--- src/rtl/hazard_pkg.sv ---
// Shared encodings, scoreboard payload types and helpers for the hazard controller.
package hazard_pkg;

  localparam int unsigned REG_W    = 5;
  localparam int unsigned TNEW_W   = 2;
  localparam int unsigned TUSE_W   = 2;
  localparam int unsigned WSEL_W   = 2;
  localparam int unsigned FWDSEL_W = 4;

  // Write-source encodings
  localparam logic [WSEL_W-1:0] WSEL_ALU = 2'b00;
  localparam logic [WSEL_W-1:0] WSEL_MEM = 2'b01;
  localparam logic [WSEL_W-1:0] WSEL_PC8 = 2'b10;

  // Forward-mux select encodings
  localparam logic [FWDSEL_W-1:0] FWD_ORIG = 4'b0000;
  localparam logic [FWDSEL_W-1:0] FWD_W    = 4'b0001;
  localparam logic [FWDSEL_W-1:0] FWD_M    = 4'b0010;
  localparam logic [FWDSEL_W-1:0] FWD_PC8M = 4'b0011;
  localparam logic [FWDSEL_W-1:0] FWD_PC8E = 4'b0100;

  // Operand use / result-ready timing
  localparam logic [TUSE_W-1:0] TUSE_NONE = 2'd3;
  localparam logic [TNEW_W-1:0] TNEW_ALU  = 2'd1;
  localparam logic [TNEW_W-1:0] TNEW_LOAD = 2'd2;
  localparam logic [TNEW_W-1:0] TNEW_LINK = 2'd0;

  // In-flight writer held in the E slot
  typedef struct packed {
    logic [REG_W-1:0]  rs;
    logic [REG_W-1:0]  rt;
    logic [REG_W-1:0]  dst;
    logic [TNEW_W-1:0] tnew;
    logic [WSEL_W-1:0] wsel;
  } e_entry_t;

  // In-flight writer held in the M slot (rt kept for store-data forwarding)
  typedef struct packed {
    logic [REG_W-1:0]  rt;
    logic [REG_W-1:0]  dst;
    logic [TNEW_W-1:0] tnew;
    logic [WSEL_W-1:0] wsel;
  } m_entry_t;

  // A slot matches a source only when it writes a non-zero register
  function automatic logic reg_match(input logic [REG_W-1:0] dst,
                                     input logic [REG_W-1:0] src);
    return (dst != '0) && (dst == src);
  endfunction

  // Result-ready countdown, saturating at zero
  function automatic logic [TNEW_W-1:0] tnew_age(input logic [TNEW_W-1:0] tnew);
    return (tnew == '0) ? '0 : tnew - TNEW_W'(1);
  endfunction

endpackage

--- src/rtl/hazard_operand.sv ---
// One source operand: stall request plus its D-stage and E-stage forward selects.
module hazard_operand
  import hazard_pkg::*;
(
  input  logic [REG_W-1:0]    src_d_i,
  input  logic [TUSE_W-1:0]   tuse_d_i,
  input  logic [REG_W-1:0]    src_e_i,
  input  logic [REG_W-1:0]    dst_e_i,
  input  logic [TNEW_W-1:0]   tnew_e_i,
  input  logic [WSEL_W-1:0]   wsel_e_i,
  input  logic [REG_W-1:0]    dst_m_i,
  input  logic [TNEW_W-1:0]   tnew_m_i,
  input  logic [WSEL_W-1:0]   wsel_m_i,
  input  logic [REG_W-1:0]    dst_w_i,
  output logic                stall_c_o,
  output logic [FWDSEL_W-1:0] fwd_d_c_o,
  output logic [FWDSEL_W-1:0] fwd_e_c_o
);

  logic hit_e_d;
  logic hit_m_d;
  logic hit_w_d;
  logic hit_m_e;
  logic hit_w_e;

  // Slot matches for the D-stage and E-stage copies of this operand
  always_comb begin
    hit_e_d = reg_match(dst_e_i, src_d_i);
    hit_m_d = reg_match(dst_m_i, src_d_i);
    hit_w_d = reg_match(dst_w_i, src_d_i);
    hit_m_e = reg_match(dst_m_i, src_e_i);
    hit_w_e = reg_match(dst_w_i, src_e_i);
  end

  // Stall when a matching E/M writer will not be ready by the time the operand is used
  always_comb begin
    stall_c_o = 1'b0;
    if (tuse_d_i != TUSE_NONE) begin
      stall_c_o = (hit_e_d && (tnew_e_i > tuse_d_i)) ||
                  (hit_m_d && (tnew_m_i > tuse_d_i));
    end
  end

  // D-stage select: youngest matching writer decides, E > M > W
  always_comb begin
    fwd_d_c_o = FWD_ORIG;
    if (hit_e_d) begin
      if (wsel_e_i == WSEL_PC8) fwd_d_c_o = FWD_PC8E;
    end else if (hit_m_d) begin
      if (wsel_m_i == WSEL_PC8)  fwd_d_c_o = FWD_PC8M;
      else if (tnew_m_i == '0)   fwd_d_c_o = FWD_M;
    end else if (hit_w_d) begin
      fwd_d_c_o = FWD_W;
    end
  end

  // E-stage select: same rules, M > W only
  always_comb begin
    fwd_e_c_o = FWD_ORIG;
    if (hit_m_e) begin
      if (wsel_m_i == WSEL_PC8)  fwd_e_c_o = FWD_PC8M;
      else if (tnew_m_i == '0)   fwd_e_c_o = FWD_M;
    end else if (hit_w_e) begin
      fwd_e_c_o = FWD_W;
    end
  end

endmodule

--- src/rtl/hazard_ctrl.sv ---
// Hazard/forwarding controller: E/M/W writer scoreboard, per-operand hazard logic,
// and a saturating stall-cycle counter.
module hazard_ctrl
  import hazard_pkg::*;
#(
  parameter int unsigned CNT_W = 16
) (
  input  logic                clk,
  input  logic                reset,
  input  logic [REG_W-1:0]    rs_D,
  input  logic [REG_W-1:0]    rt_D,
  input  logic [TUSE_W-1:0]   tuse_rs_D,
  input  logic [TUSE_W-1:0]   tuse_rt_D,
  input  logic [REG_W-1:0]    dst_D,
  input  logic [TNEW_W-1:0]   tnew_D,
  input  logic [WSEL_W-1:0]   wsel_D,
  output logic                stall,
  output logic                flush_E,
  output logic [FWDSEL_W-1:0] fwd_rs_D,
  output logic [FWDSEL_W-1:0] fwd_rt_D,
  output logic [FWDSEL_W-1:0] fwd_rs_E,
  output logic [FWDSEL_W-1:0] fwd_rt_E,
  output logic                fwd_rt_M,
  output logic [CNT_W-1:0]    stall_cycles
);

  e_entry_t         e_q, e_d;
  m_entry_t         m_q, m_d;
  logic [REG_W-1:0] w_dst_q, w_dst_d;
  logic [CNT_W-1:0] cnt_q, cnt_d;
  logic             stall_rs;
  logic             stall_rt;

  hazard_operand u_rs (
    .src_d_i   (rs_D),
    .tuse_d_i  (tuse_rs_D),
    .src_e_i   (e_q.rs),
    .dst_e_i   (e_q.dst),
    .tnew_e_i  (e_q.tnew),
    .wsel_e_i  (e_q.wsel),
    .dst_m_i   (m_q.dst),
    .tnew_m_i  (m_q.tnew),
    .wsel_m_i  (m_q.wsel),
    .dst_w_i   (w_dst_q),
    .stall_c_o (stall_rs),
    .fwd_d_c_o (fwd_rs_D),
    .fwd_e_c_o (fwd_rs_E)
  );

  hazard_operand u_rt (
    .src_d_i   (rt_D),
    .tuse_d_i  (tuse_rt_D),
    .src_e_i   (e_q.rt),
    .dst_e_i   (e_q.dst),
    .tnew_e_i  (e_q.tnew),
    .wsel_e_i  (e_q.wsel),
    .dst_m_i   (m_q.dst),
    .tnew_m_i  (m_q.tnew),
    .wsel_m_i  (m_q.wsel),
    .dst_w_i   (w_dst_q),
    .stall_c_o (stall_rt),
    .fwd_d_c_o (fwd_rt_D),
    .fwd_e_c_o (fwd_rt_E)
  );

  // Combined stall, bubble request and M-stage store-data select
  always_comb begin
    stall        = stall_rs | stall_rt;
    flush_E      = stall_rs | stall_rt;
    fwd_rt_M     = reg_match(w_dst_q, m_q.rt);
    stall_cycles = cnt_q;
  end

  // Scoreboard advance: D->E (bubble on stall), E->M with aged tnew, M->W
  always_comb begin
    e_d = '0;
    if (!stall) begin
      e_d.rs   = rs_D;
      e_d.rt   = rt_D;
      e_d.dst  = dst_D;
      e_d.tnew = tnew_D;
      e_d.wsel = wsel_D;
    end
    m_d.rt   = e_q.rt;
    m_d.dst  = e_q.dst;
    m_d.tnew = tnew_age(e_q.tnew);
    m_d.wsel = e_q.wsel;
    w_dst_d  = m_q.dst;
  end

  // Stall-cycle counter, holds at all-ones
  always_comb begin
    cnt_d = cnt_q;
    if (stall && (cnt_q != {CNT_W{1'b1}})) cnt_d = cnt_q + CNT_W'(1);
  end

  // Scoreboard and counter registers
  always_ff @(posedge clk or posedge reset) begin
    if (reset) begin
      e_q     <= '0;
      m_q     <= '0;
      w_dst_q <= '0;
      cnt_q   <= '0;
    end else begin
      e_q     <= e_d;
      m_q     <= m_d;
      w_dst_q <= w_dst_d;
      cnt_q   <= cnt_d;
    end
  end

endmodule

--- config.mk ---
export PLATFORM = asap7
export DESIGN_NAME = hazard_ctrl
export DESIGN_NICKNAME = d
export VERILOG_FILES = /design/src/rtl/hazard_pkg.sv /design/src/rtl/hazard_operand.sv /design/src/rtl/hazard_ctrl.sv
export SDC_FILE = /design/constraint.sdc
export NUM_CORES = 1
export LEC_CHECK = 0
export BUFFER_PORTS_ARGS = -buffer_cell BUFx4_ASAP7_75t_R
export CORE_MARGIN = 1.2
export CORE_UTILIZATION = 60
export CORNER = WC
export CTS_CLUSTER_SIZE = 16
export DETAILED_ROUTE_END_ITERATION = 7
export PLACE_DENSITY = 0.95
export SLEW_MARGIN = 20
export SYNTH_ARGS = -nofsm -noshare
export SYNTH_HDL_FRONTEND = slang
export SYNTH_SLANG_ARGS = --single-unit
--- constraint.sdc ---
# times in ps, capacitances in fF
create_clock -name clk -period 1270 [get_ports clk]
set_input_delay 254 -clock clk [delete_from_list [all_inputs] [get_ports clk]]
set_output_delay 254 -clock clk [all_outputs]
set_load 10 [all_outputs]
**Word-level counts from Yosys, hierarchy flattened**

Index checks and enable logic that the tools add are counted.

- Add/subtract/negate cells: 2
- $mul: 0
- Div/mod/pow operators: 0
- $lt $le $gt $ge: 4
- Eq/ne operators: 16
- Shifts and indexed selects: 0
- Multiplexer cells: 17
- Bitwise gates (word level): 1
- Reduce and logical (&&, ||, !) cells: 23

Operators by type and width:

| kind | count |
|---|---|
| 5-bit == test | 11 |
| 4-bit 2-to-1 mux | 7 |
| 19-bit 2-to-1 mux | 1 |
| 16-bit by 1-bit adder with 16-bit output (second input constant) | 1 |
| 1-bit logical AND | 16 |
| 16-bit != test (second input constant) | 1 |
| 5-bit nonzero test | 3 |
| 2-bit greater-than comparator | 4 |
| 1-bit 2-to-1 mux | 6 |
| 2-bit == test (second input constant) | 2 |
| 2-bit logical NOT | 2 |
| 2-bit 2-to-1 mux | 2 |
| 2-bit != test (second input constant) | 2 |
| 3-bit 2-to-1 mux | 1 |
| 1-bit logical OR | 2 |
| 2-bit by 1-bit subtractor with 2-bit output (second input constant) | 1 |
| 1-bit bitwise OR | 1 |

- Register bits: 54
- Latch bits: 0
- RAM bits: 0
- Memory bits (read-only): 0
- Input port bits: 25
- Output and inout port bits: 35
- Word-level logic and storage cells: 74
- Memories: 0

**Logic depth before layout (Yosys ltp)**

Gate-level depths: netlist of run 1.

- Depth in word-level cells: 7
- Gate-level depth with buffers: 9
- Depth with buffers taken out: 6

**By module**

A second synthesis of run 1 with hierarchy kept.

- Cell total of the unflattened synthesis: 324
- Area total of the unflattened synthesis: 47.020 um2

By module, submodules not included:

| module | instances | cells an instance | area an instance (um2) | sequential area each (um2) |
|---|---|---|---|---|
| hazard_ctrl | 1 | 192 | 32.120 | 20.470 |
| hazard_operand | 2 | 66 | 7.450 | 0.000 |

**Worst setup path after synthesis of run 1**

Ideal clock, no wire load.

- Kind: input-to-output
- From: input port rt_D[0]
- To: output port stall
- Data arrival time: 696.7 ps
- Required time: 1016.0 ps
- Slack: 319.3 ps
- Stages: 8
- Buffers on the path: 3
- Cell sequence: XNOR2x2 -> OR4x1 -> OR3x1 -> AND4x1 -> BUFx3 -> BUFx3 -> INVx1 -> BUFx2

- Longest elaborated chain between the ends: 6
- Elaborated cells between the ends (all ways): 9
- Those cells by class: eq/ne: 2; mux: 1; bitwise: 1; reduce/logical: 5

RTL lines:

| item | RTL line | text |
|---|---|---|
| from (decl) | hazard_ctrl.sv:11 | `input logic [REG_W-1:0] rt_D,` |
| 5-bit == test | hazard_pkg.sv:48 | `return (dst != '0) && (dst == src);` |
| 1-bit logical AND | hazard_pkg.sv:48 |  |
| 1-bit logical AND (on tied branches) | hazard_operand.sv:39, hazard_operand.sv:40 |  |
| 1-bit logical OR (*) | hazard_operand.sv:39 | `stall_c_o = (hit_e_d && (tnew_e_i > tuse_d_i)) \|\|` |
| 1-bit 2-to-1 mux (*) | hazard_operand.sv:38 | `if (tuse_d_i != TUSE_NONE) begin` |
| 1-bit bitwise OR (*) | -- |  |
| to (decl) | hazard_ctrl.sv:17 | `output logic stall,` |

Mark *: on every way between the ends. The rest lies on a longest branch, timed or not.

**Worst setup path after layout of run 1**

- From: input port rs_D[3]
- To: output port flush_E

- Longest elaborated chain between the ends: 6
- Elaborated cells between the ends (all ways): 9
- Those cells by class: eq/ne: 2; mux: 1; bitwise: 1; reduce/logical: 5

RTL lines:

| item | RTL line | text |
|---|---|---|
| from (decl) | hazard_ctrl.sv:10 | `input logic [REG_W-1:0] rs_D,` |
| 5-bit == test | hazard_pkg.sv:48 |  |
| 1-bit logical AND | hazard_pkg.sv:48 |  |
| 1-bit logical AND (on tied branches) | hazard_operand.sv:39, hazard_operand.sv:40 |  |
| 1-bit logical OR (*) | hazard_operand.sv:39 |  |
| 1-bit 2-to-1 mux (*) | hazard_operand.sv:38 |  |
| 1-bit bitwise OR (*) | hazard_ctrl.sv:69 | `flush_E = stall_rs \| stall_rt;` |
| to (decl) | hazard_ctrl.sv:18 | `output logic flush_E,` |

Marked as above.

==> results of run 1 <==
## flip-flops by register name, summed over array words and instances (netlist names)
| name | count |
|---|---|
| e_q | 19 |
| m_q | 9 |
| stall_cycles | 16 |
| w_dst_d | 5 |
| w_dst_q | 5 |
## power groups by stage
stage	clock (W)	sequential (W)	combinational (W)
finish	0.0000179	0.0000405	0.0000344
global route	0.0000190	0.0000408	0.0000354
CTS	0.0000179	0.0000404	0.0000343
detailed placement	0	0.0000414	0.0000343
global placement	0	0.0000412	0.0000337
floorplan	0	0.0000399	0.0000284
## stage by stage
| stage | worst slack, ps | total power (W) | utilization [%] | hold slack [ps] |
|---|---|---|---|---|
| 3_5_place_dp | 431 | 0.0000756 | 74.4 | 78.8 |
| 5_1_grt | 421 | 0.0000952 | 75.3 | 77.2 |
| 6_report | 428 | 0.0000927 | 75.3 | 75.5 |
| 4_1_cts | 431 | 0.0000926 | 75.3 | 75.9 |
| 3_3_place_gp | 437 | 0.0000749 | 74.4 | 74.5 |
| 2_1_floorplan | 319 | 0.0000683 | - | 72.6 |
## logic make-up after synthesis
group                    Yosys count  share of synthesized area (%)
adder cells (fa/ha/maj)            4                           1.16
AND/OR/NAND/NOR                   94                           19.6
flip-flops                        54                           45.1
AO/OA/AOI/OAI                     13                           3.11
other                              2                          0.193
XOR/XNOR                          66                           23.4
buffers and inverters             61                           7.41
## metal layers
layer / up-vias / part of all wire (%)
M7: - / 0
M6: 0 / 0
M5: 0 / 5.3
M4: 47 / 11
M3: 233 / 54
M2: 1555 / 30
M1: 1064 / -
## cell usage in the layout (no fill, tap or decap)
cell,n
AND2x2,23
BUFx8,1
INVx1,40
NAND2x1,7
XNOR2x1,4
DFFASRHQNx1,54
AOI21x1,3
XOR2x2,18
OA21x2,3
NOR2x1,6
BUFx2,7
OA211x2,2
AO21x1,3
TIELOx1,6
AND4x1,4
XNOR2x2,44
INVx2,1
OAI21x1,1
AND5x1,3
OR5x1,5
BUFx4,53
OR4x1,18
OR2x2,6
AND3x1,6
NOR3x1,2
MAJx2,4
TIEHIx1,54
AOI22x1,1
INVx3,2
OR3x1,14
## path summary, 6_finish.rpt
| kind | startpoint | to | slack (ps) |
|---|---|---|---|
| max | rs_D[3] | flush_E | 428 |
| min | e_q[1]$_DFF_PP0_ | m_q[1]$_DFF_PP0_ | 75 |
| max reg2reg | w_dst_d[2]$_DFF_PP0_ | stall_cycles[7]$_DFFE_PP0P_ | 644 |
| min reg2reg | e_q[1]$_DFF_PP0_ | m_q[1]$_DFF_PP0_ | 75 |
| max in group asynchronous | reset | e_q[17]$_DFF_PP0_ | 885 |
| min in group asynchronous | reset | stall_cycles[10]$_DFFE_PP0P_ | 197 |
## layout make-up
cell class              count  area, um2  share of cell area (%)
clock buffers               6      0.539                   0.991
clock inverters             2      0.146                   0.268
inverters                  41       1.81                    3.32
multi-input cells         177       21.5                    39.5
flip-flops and latches     54       20.5                    37.6
well taps                  62       1.81                    3.32
tie cells                  60       2.62                    4.82
repair buffers             55       5.55                    10.2
## synthesized netlist by cell type, drive strengths merged
cell,instances,area (um2)
AOI21,3,0.350
AND2,23,2.01
OA21,3,0.306
OR5,5,0.583
AND4,4,0.408
NOR2,6,0.525
OR2,6,0.525
OR4,18,1.84
DFFASRHQN,54,20.5
XNOR2,48,7.76
NAND2,7,0.612
TIEHI,1,0.0437
MAJ,4,0.525
AND3,6,0.525
BUF,20,1.57
NOR3,2,0.321
XOR2,18,2.89
TIELO,1,0.0437
AND5,3,0.350
OA211,2,0.233
AOI22,1,0.146
INV,41,1.79
AO21,3,0.262
OR3,14,1.22
OAI21,1,0.117
==> results.cfg, run 1 <==
[timing]
setup_violations = 0
finalHoldViolations = 0
tightest_slew_ps = 196
fin_crit_ps = 842
fin_setup_tns_ps = 0
finClkSkew_ps = 12.1
report.final.slew_viol_count = 0
rsz0062_at_grt = no
clock.fmax_mhz = 1190
relSlewSlack_pct = 38.9
post-route-period-util_pct = 66.3

[critical_path]
startpoint_type = input pin
max_stage_delay_ps = 73
crit_slowest_cell = OR4x1
worst_path_most_repeated_cell = BUFx4
critPathTopFamily = simple AND/OR/NAND/NOR gates
path_depth = 7
r2r_cells = 7
cp.arrival_ps = 588
cp-end-kind = primary output
critical_path_buf_inv_count = 3
crit_chain = BUFx4, XNOR2x2, OR4x1, OR3x1, AND4x1, INVx1, BUFx4
setup.worst_path.class = in -> out
path_max_fanout = 4
crit_required_ps = 1016

[route]
routed_wl_um = 852
dr.pass1.iters = 4
num_vias = 2899
drc = 0
via_per_inst = 6.34
postRouteAntennaNets = 0
routed-wl-m4_um = 94
drt-m2-wl_um = 253
dr_wl_m3_um = 458
wl_per_cell_um = 1.86
drtIter0Drc = 72

[yosys]
netlist_area_um2 = 45.4
ys_types = 28
yosys_warnings = 1
syn_area_per_cell_um2 = 0.155
synth-seq-cells = 54
ys_seq_area_share_pct = 45.1
synth_cells = 294

[hold_path]
hp-class = reg -> reg
worstHoldPathCells = 1

[finish]
nNetsFinal = 419
layout-drive-gt1-share_pct = 41.5
nFillCells = 316
finalNonFillerCells = 457
diodes = 0
stdcell_area_um2 = 54.5
syn2layout_area_growth_pct = 19.9

[placed_design]
dp_cells = 449
dp_hpwl_um = 686
port_buffers = 53
dpl_cell_area_um2 = 53.8
gp_congestion = 0.569

[grt]
use_m3_pct = 18.9
grt.overflow.total = 0
grt_use_m2_pct = 17.4
top_usage_layer = M3
grt_pass1_wl_um = 1350
grt_start_max_net_pins = 37
grt_use_m4_pct = 2.48
first_global_vias = 2843
grt_usage_pct = 8.62

[status]
status = completed

[pwr]
p_leak_nw = 554
peakVddDrop_v = 0.000689
power_frac_comb_pct = 37.1
p_clk_share_pct = 19.3
internal_power_w = 0.0000573
p_switching_w = 0.0000349
switching_share_pct = 37.6
power.density_nw_per_um2 = 1700
power_frac_seq_pct = 43.7

[floorplanning]
boundaryPins = 60
rows = 31
die_x_um = 11.1
die_area_um2 = 123
die_y_um = 11.1
start_util_pct = 62.8
core_um2 = 72.3

[flow_run]
cap_violations = 0

[cts]
cts_resized = 0
cts_setup_buffers = 0
postCtsHoldBufs = 0
clkLatencyLatePin_ps = 89
cts.path.max_buffers = 2
cts-root-buf = BUFx2
htree_levels = 2
clk_pin_slew_ps = 73
tritoncts = done
cts_buffers = 5
clock_sinks = 54
(Power assumes the default switching activity.)
==> run 2: changes to the inputs <==
--- a/config.mk
+++ b/config.mk
@@ -7,11 +7,11 @@
 export LEC_CHECK = 0
 export BUFFER_PORTS_ARGS = -buffer_cell BUFx4_ASAP7_75t_R
 export CORE_MARGIN = 1.2
-export CORE_UTILIZATION = 60
+export CORE_UTILIZATION = 51
 export CORNER = WC
 export CTS_CLUSTER_SIZE = 16
 export DETAILED_ROUTE_END_ITERATION = 7
-export PLACE_DENSITY = 0.95
+export PLACE_DENSITY = 0.89
 export SLEW_MARGIN = 20
 export SYNTH_ARGS = -nofsm -noshare
 export SYNTH_HDL_FRONTEND = slang
==> constraint.sdc (replaced) <==
# times in ps, capacitances in fF
create_clock -name clk -period 750 [get_ports clk]
set_input_delay 150 -clock clk [delete_from_list [all_inputs] [get_ports clk]]
set_output_delay 150 -clock clk [all_outputs]
set_load 10 [all_outputs]
==> results.cfg, run 2 (synthesis gave the netlist of run 1 again) <==
[route]
num_vias = 2775
routed_wl_um = 799
drc = 0
drtIter0Drc = 66
via_per_inst = 5.99
routed-wl-m4_um = 86
dr_wl_m3_um = 422
drt-m2-wl_um = 254
postRouteAntennaNets = 0
wl_per_cell_um = 1.73
dr.pass1.iters = 3

[pwr]
internal_power_w = 0.0000978
p_switching_w = 0.0000586
peakVddDrop_v = 0.00100
power_frac_seq_pct = 43.6
p_leak_nw = 556
switching_share_pct = 37.3
power_frac_comb_pct = 36.7
p_clk_share_pct = 19.7
power.density_nw_per_um2 = 2870
power_w = 0.000157

[grt]
grt_usage_pct = 7.14
grt_pass1_wl_um = 1290
first_global_vias = 2754
grt.overflow.total = 0
grt_start_max_net_pins = 40

[floorplanning]
boundaryPins = 60
die_y_um = 11.8
core_um2 = 86.3
die_x_um = 11.8
die_area_um2 = 140
start_util_pct = 52.7
rows = 34

[critical_path]
startpoint_type = register
crit_chain = XNOR2x2, OR4x1, OR3x1, AND4x1, INVx1, BUFx4
setup.worst_path.class = reg -> out
cp.arrival_ps = 543
crit_slowest_cell = DFFASRHQNx1
crit_required_ps = 600
path_max_fanout = 6
cp-end-kind = primary output
max_stage_delay_ps = 145

[finish]
utilization_pct = 63.4
nNetsFinal = 419
final_cell_mix = 54 x DFFASRHQNx1, 54 x TIEHIx1, 53 x BUFx4
layout-drive-gt1-share_pct = 41.5
stdcell_area_um2 = 54.7
syn2layout_area_growth_pct = 20.4
diodes = 0
largest_reg_flops = 19
finalNonFillerCells = 463
top_register = e_q

[placed_design]
gp_congestion = 0.540
dp_cells = 455
dp_hpwl_um = 636
dpl_cell_area_um2 = 54.0
port_buffers = 53

[cts]
cts_setup_buffers = 0
cts_buffers = 5
cts.path.max_buffers = 2
htree_levels = 2
clock_sinks = 54
tritoncts = done
clk_pin_slew_ps = 75
postCtsHoldBufs = 0
cts-root-buf = BUFx2
cts_resized = 0
clkLatencyLatePin_ps = 88

[timing]
post-route-period-util_pct = 92.5
report.final.slew_viol_count = 0
finClkSkew_ps = 11.9
setup_violations = 0
rsz0062_at_grt = no
tightest_slew_ps = 172
fin_crit_ps = 693
finalHoldViolations = 0
clock.fmax_mhz = 1440
fin_setup_tns_ps = 0
relSlewSlack_pct = 46.1

[flow_run]
cap_violations = 0

[status]
status = completed

[hold_path]
hp-class = reg -> reg
run 2: cell count changes in the layout (fill, tap and decap cells not counted), sizes merged:
cell / delta
INV: -1
BUF: +1
run 2: critical path, delay by kind of cell, from the launching register on:
family	cells	cell delay (ps)
XOR/XNOR	1	73
buffers and inverters	2	88
flip-flops	1	145
AND/OR/NAND/NOR	3	147
run 2: power by group through the flow:
stage | Combinational [W] | Sequential, W | Clock (W)
2_1_floorplan | 0.0000478 | 0.0000675 | 0
3_3_place_gp | 0.0000569 | 0.0000699 | 0
3_5_place_dp | 0.0000575 | 0.0000701 | 0
4_1_cts | 0.0000576 | 0.0000685 | 0.0000313
5_1_grt | 0.0000595 | 0.0000691 | 0.0000331
6_report | 0.0000576 | 0.0000685 | 0.0000309
run 2: routing by layer:
metal	part of all wire (%)	GRT usage, %	vias up
M7	0	0	-
M3	53	15.3	168
M4	11	3.30	38
M5	4.4	2.12	0
M6	0	0	0
M1	-	-	1060
M2	32	14.2	1509
run 2: path summary, 6_finish.rpt:
kind,from,to,slack (ps),cells after the start
min reg2reg,e_q[1]$_DFF_PP0_,m_q[1]$_DFF_PP0_,75,1
max,w_dst_d[2]$_DFF_PP0_,stall,57,6
min,e_q[1]$_DFF_PP0_,m_q[1]$_DFF_PP0_,75,1
max reg2reg,stall_cycles[0]$_DFFE_PP0P_,stall_cycles[7]$_DFFE_PP0P_,151,6
max in group asynchronous,reset,w_dst_d[0]$_DFF_PP0_,496,3
min in group asynchronous,reset,stall_cycles[10]$_DFFE_PP0P_,102,2
run 2: per-stage QoR:
step / setup slack [ps] / hold slack (ps)
6_report: 56.5 / 74.9
5_1_grt: 34.3 / 76.0
4_1_cts: 54.6 / 74.7
3_5_place_dp: 122 / 77.4
3_3_place_gp: 125 / 74.3
2_1_floorplan: 7.28 / 72.6
run 2: layout make-up:
class                           count  area (um2)
Clock buffer                        7       0.612
Sequential cell                    54        20.5
Tap cell                           68        1.98
Clock inverter                      1       0.117
Fill cell                         414        31.6
Multi-Input combinational cell    177        21.5
Timing Repair Buffer               55        5.57
Tie cell                           60        2.62
Inverter                           41        1.82
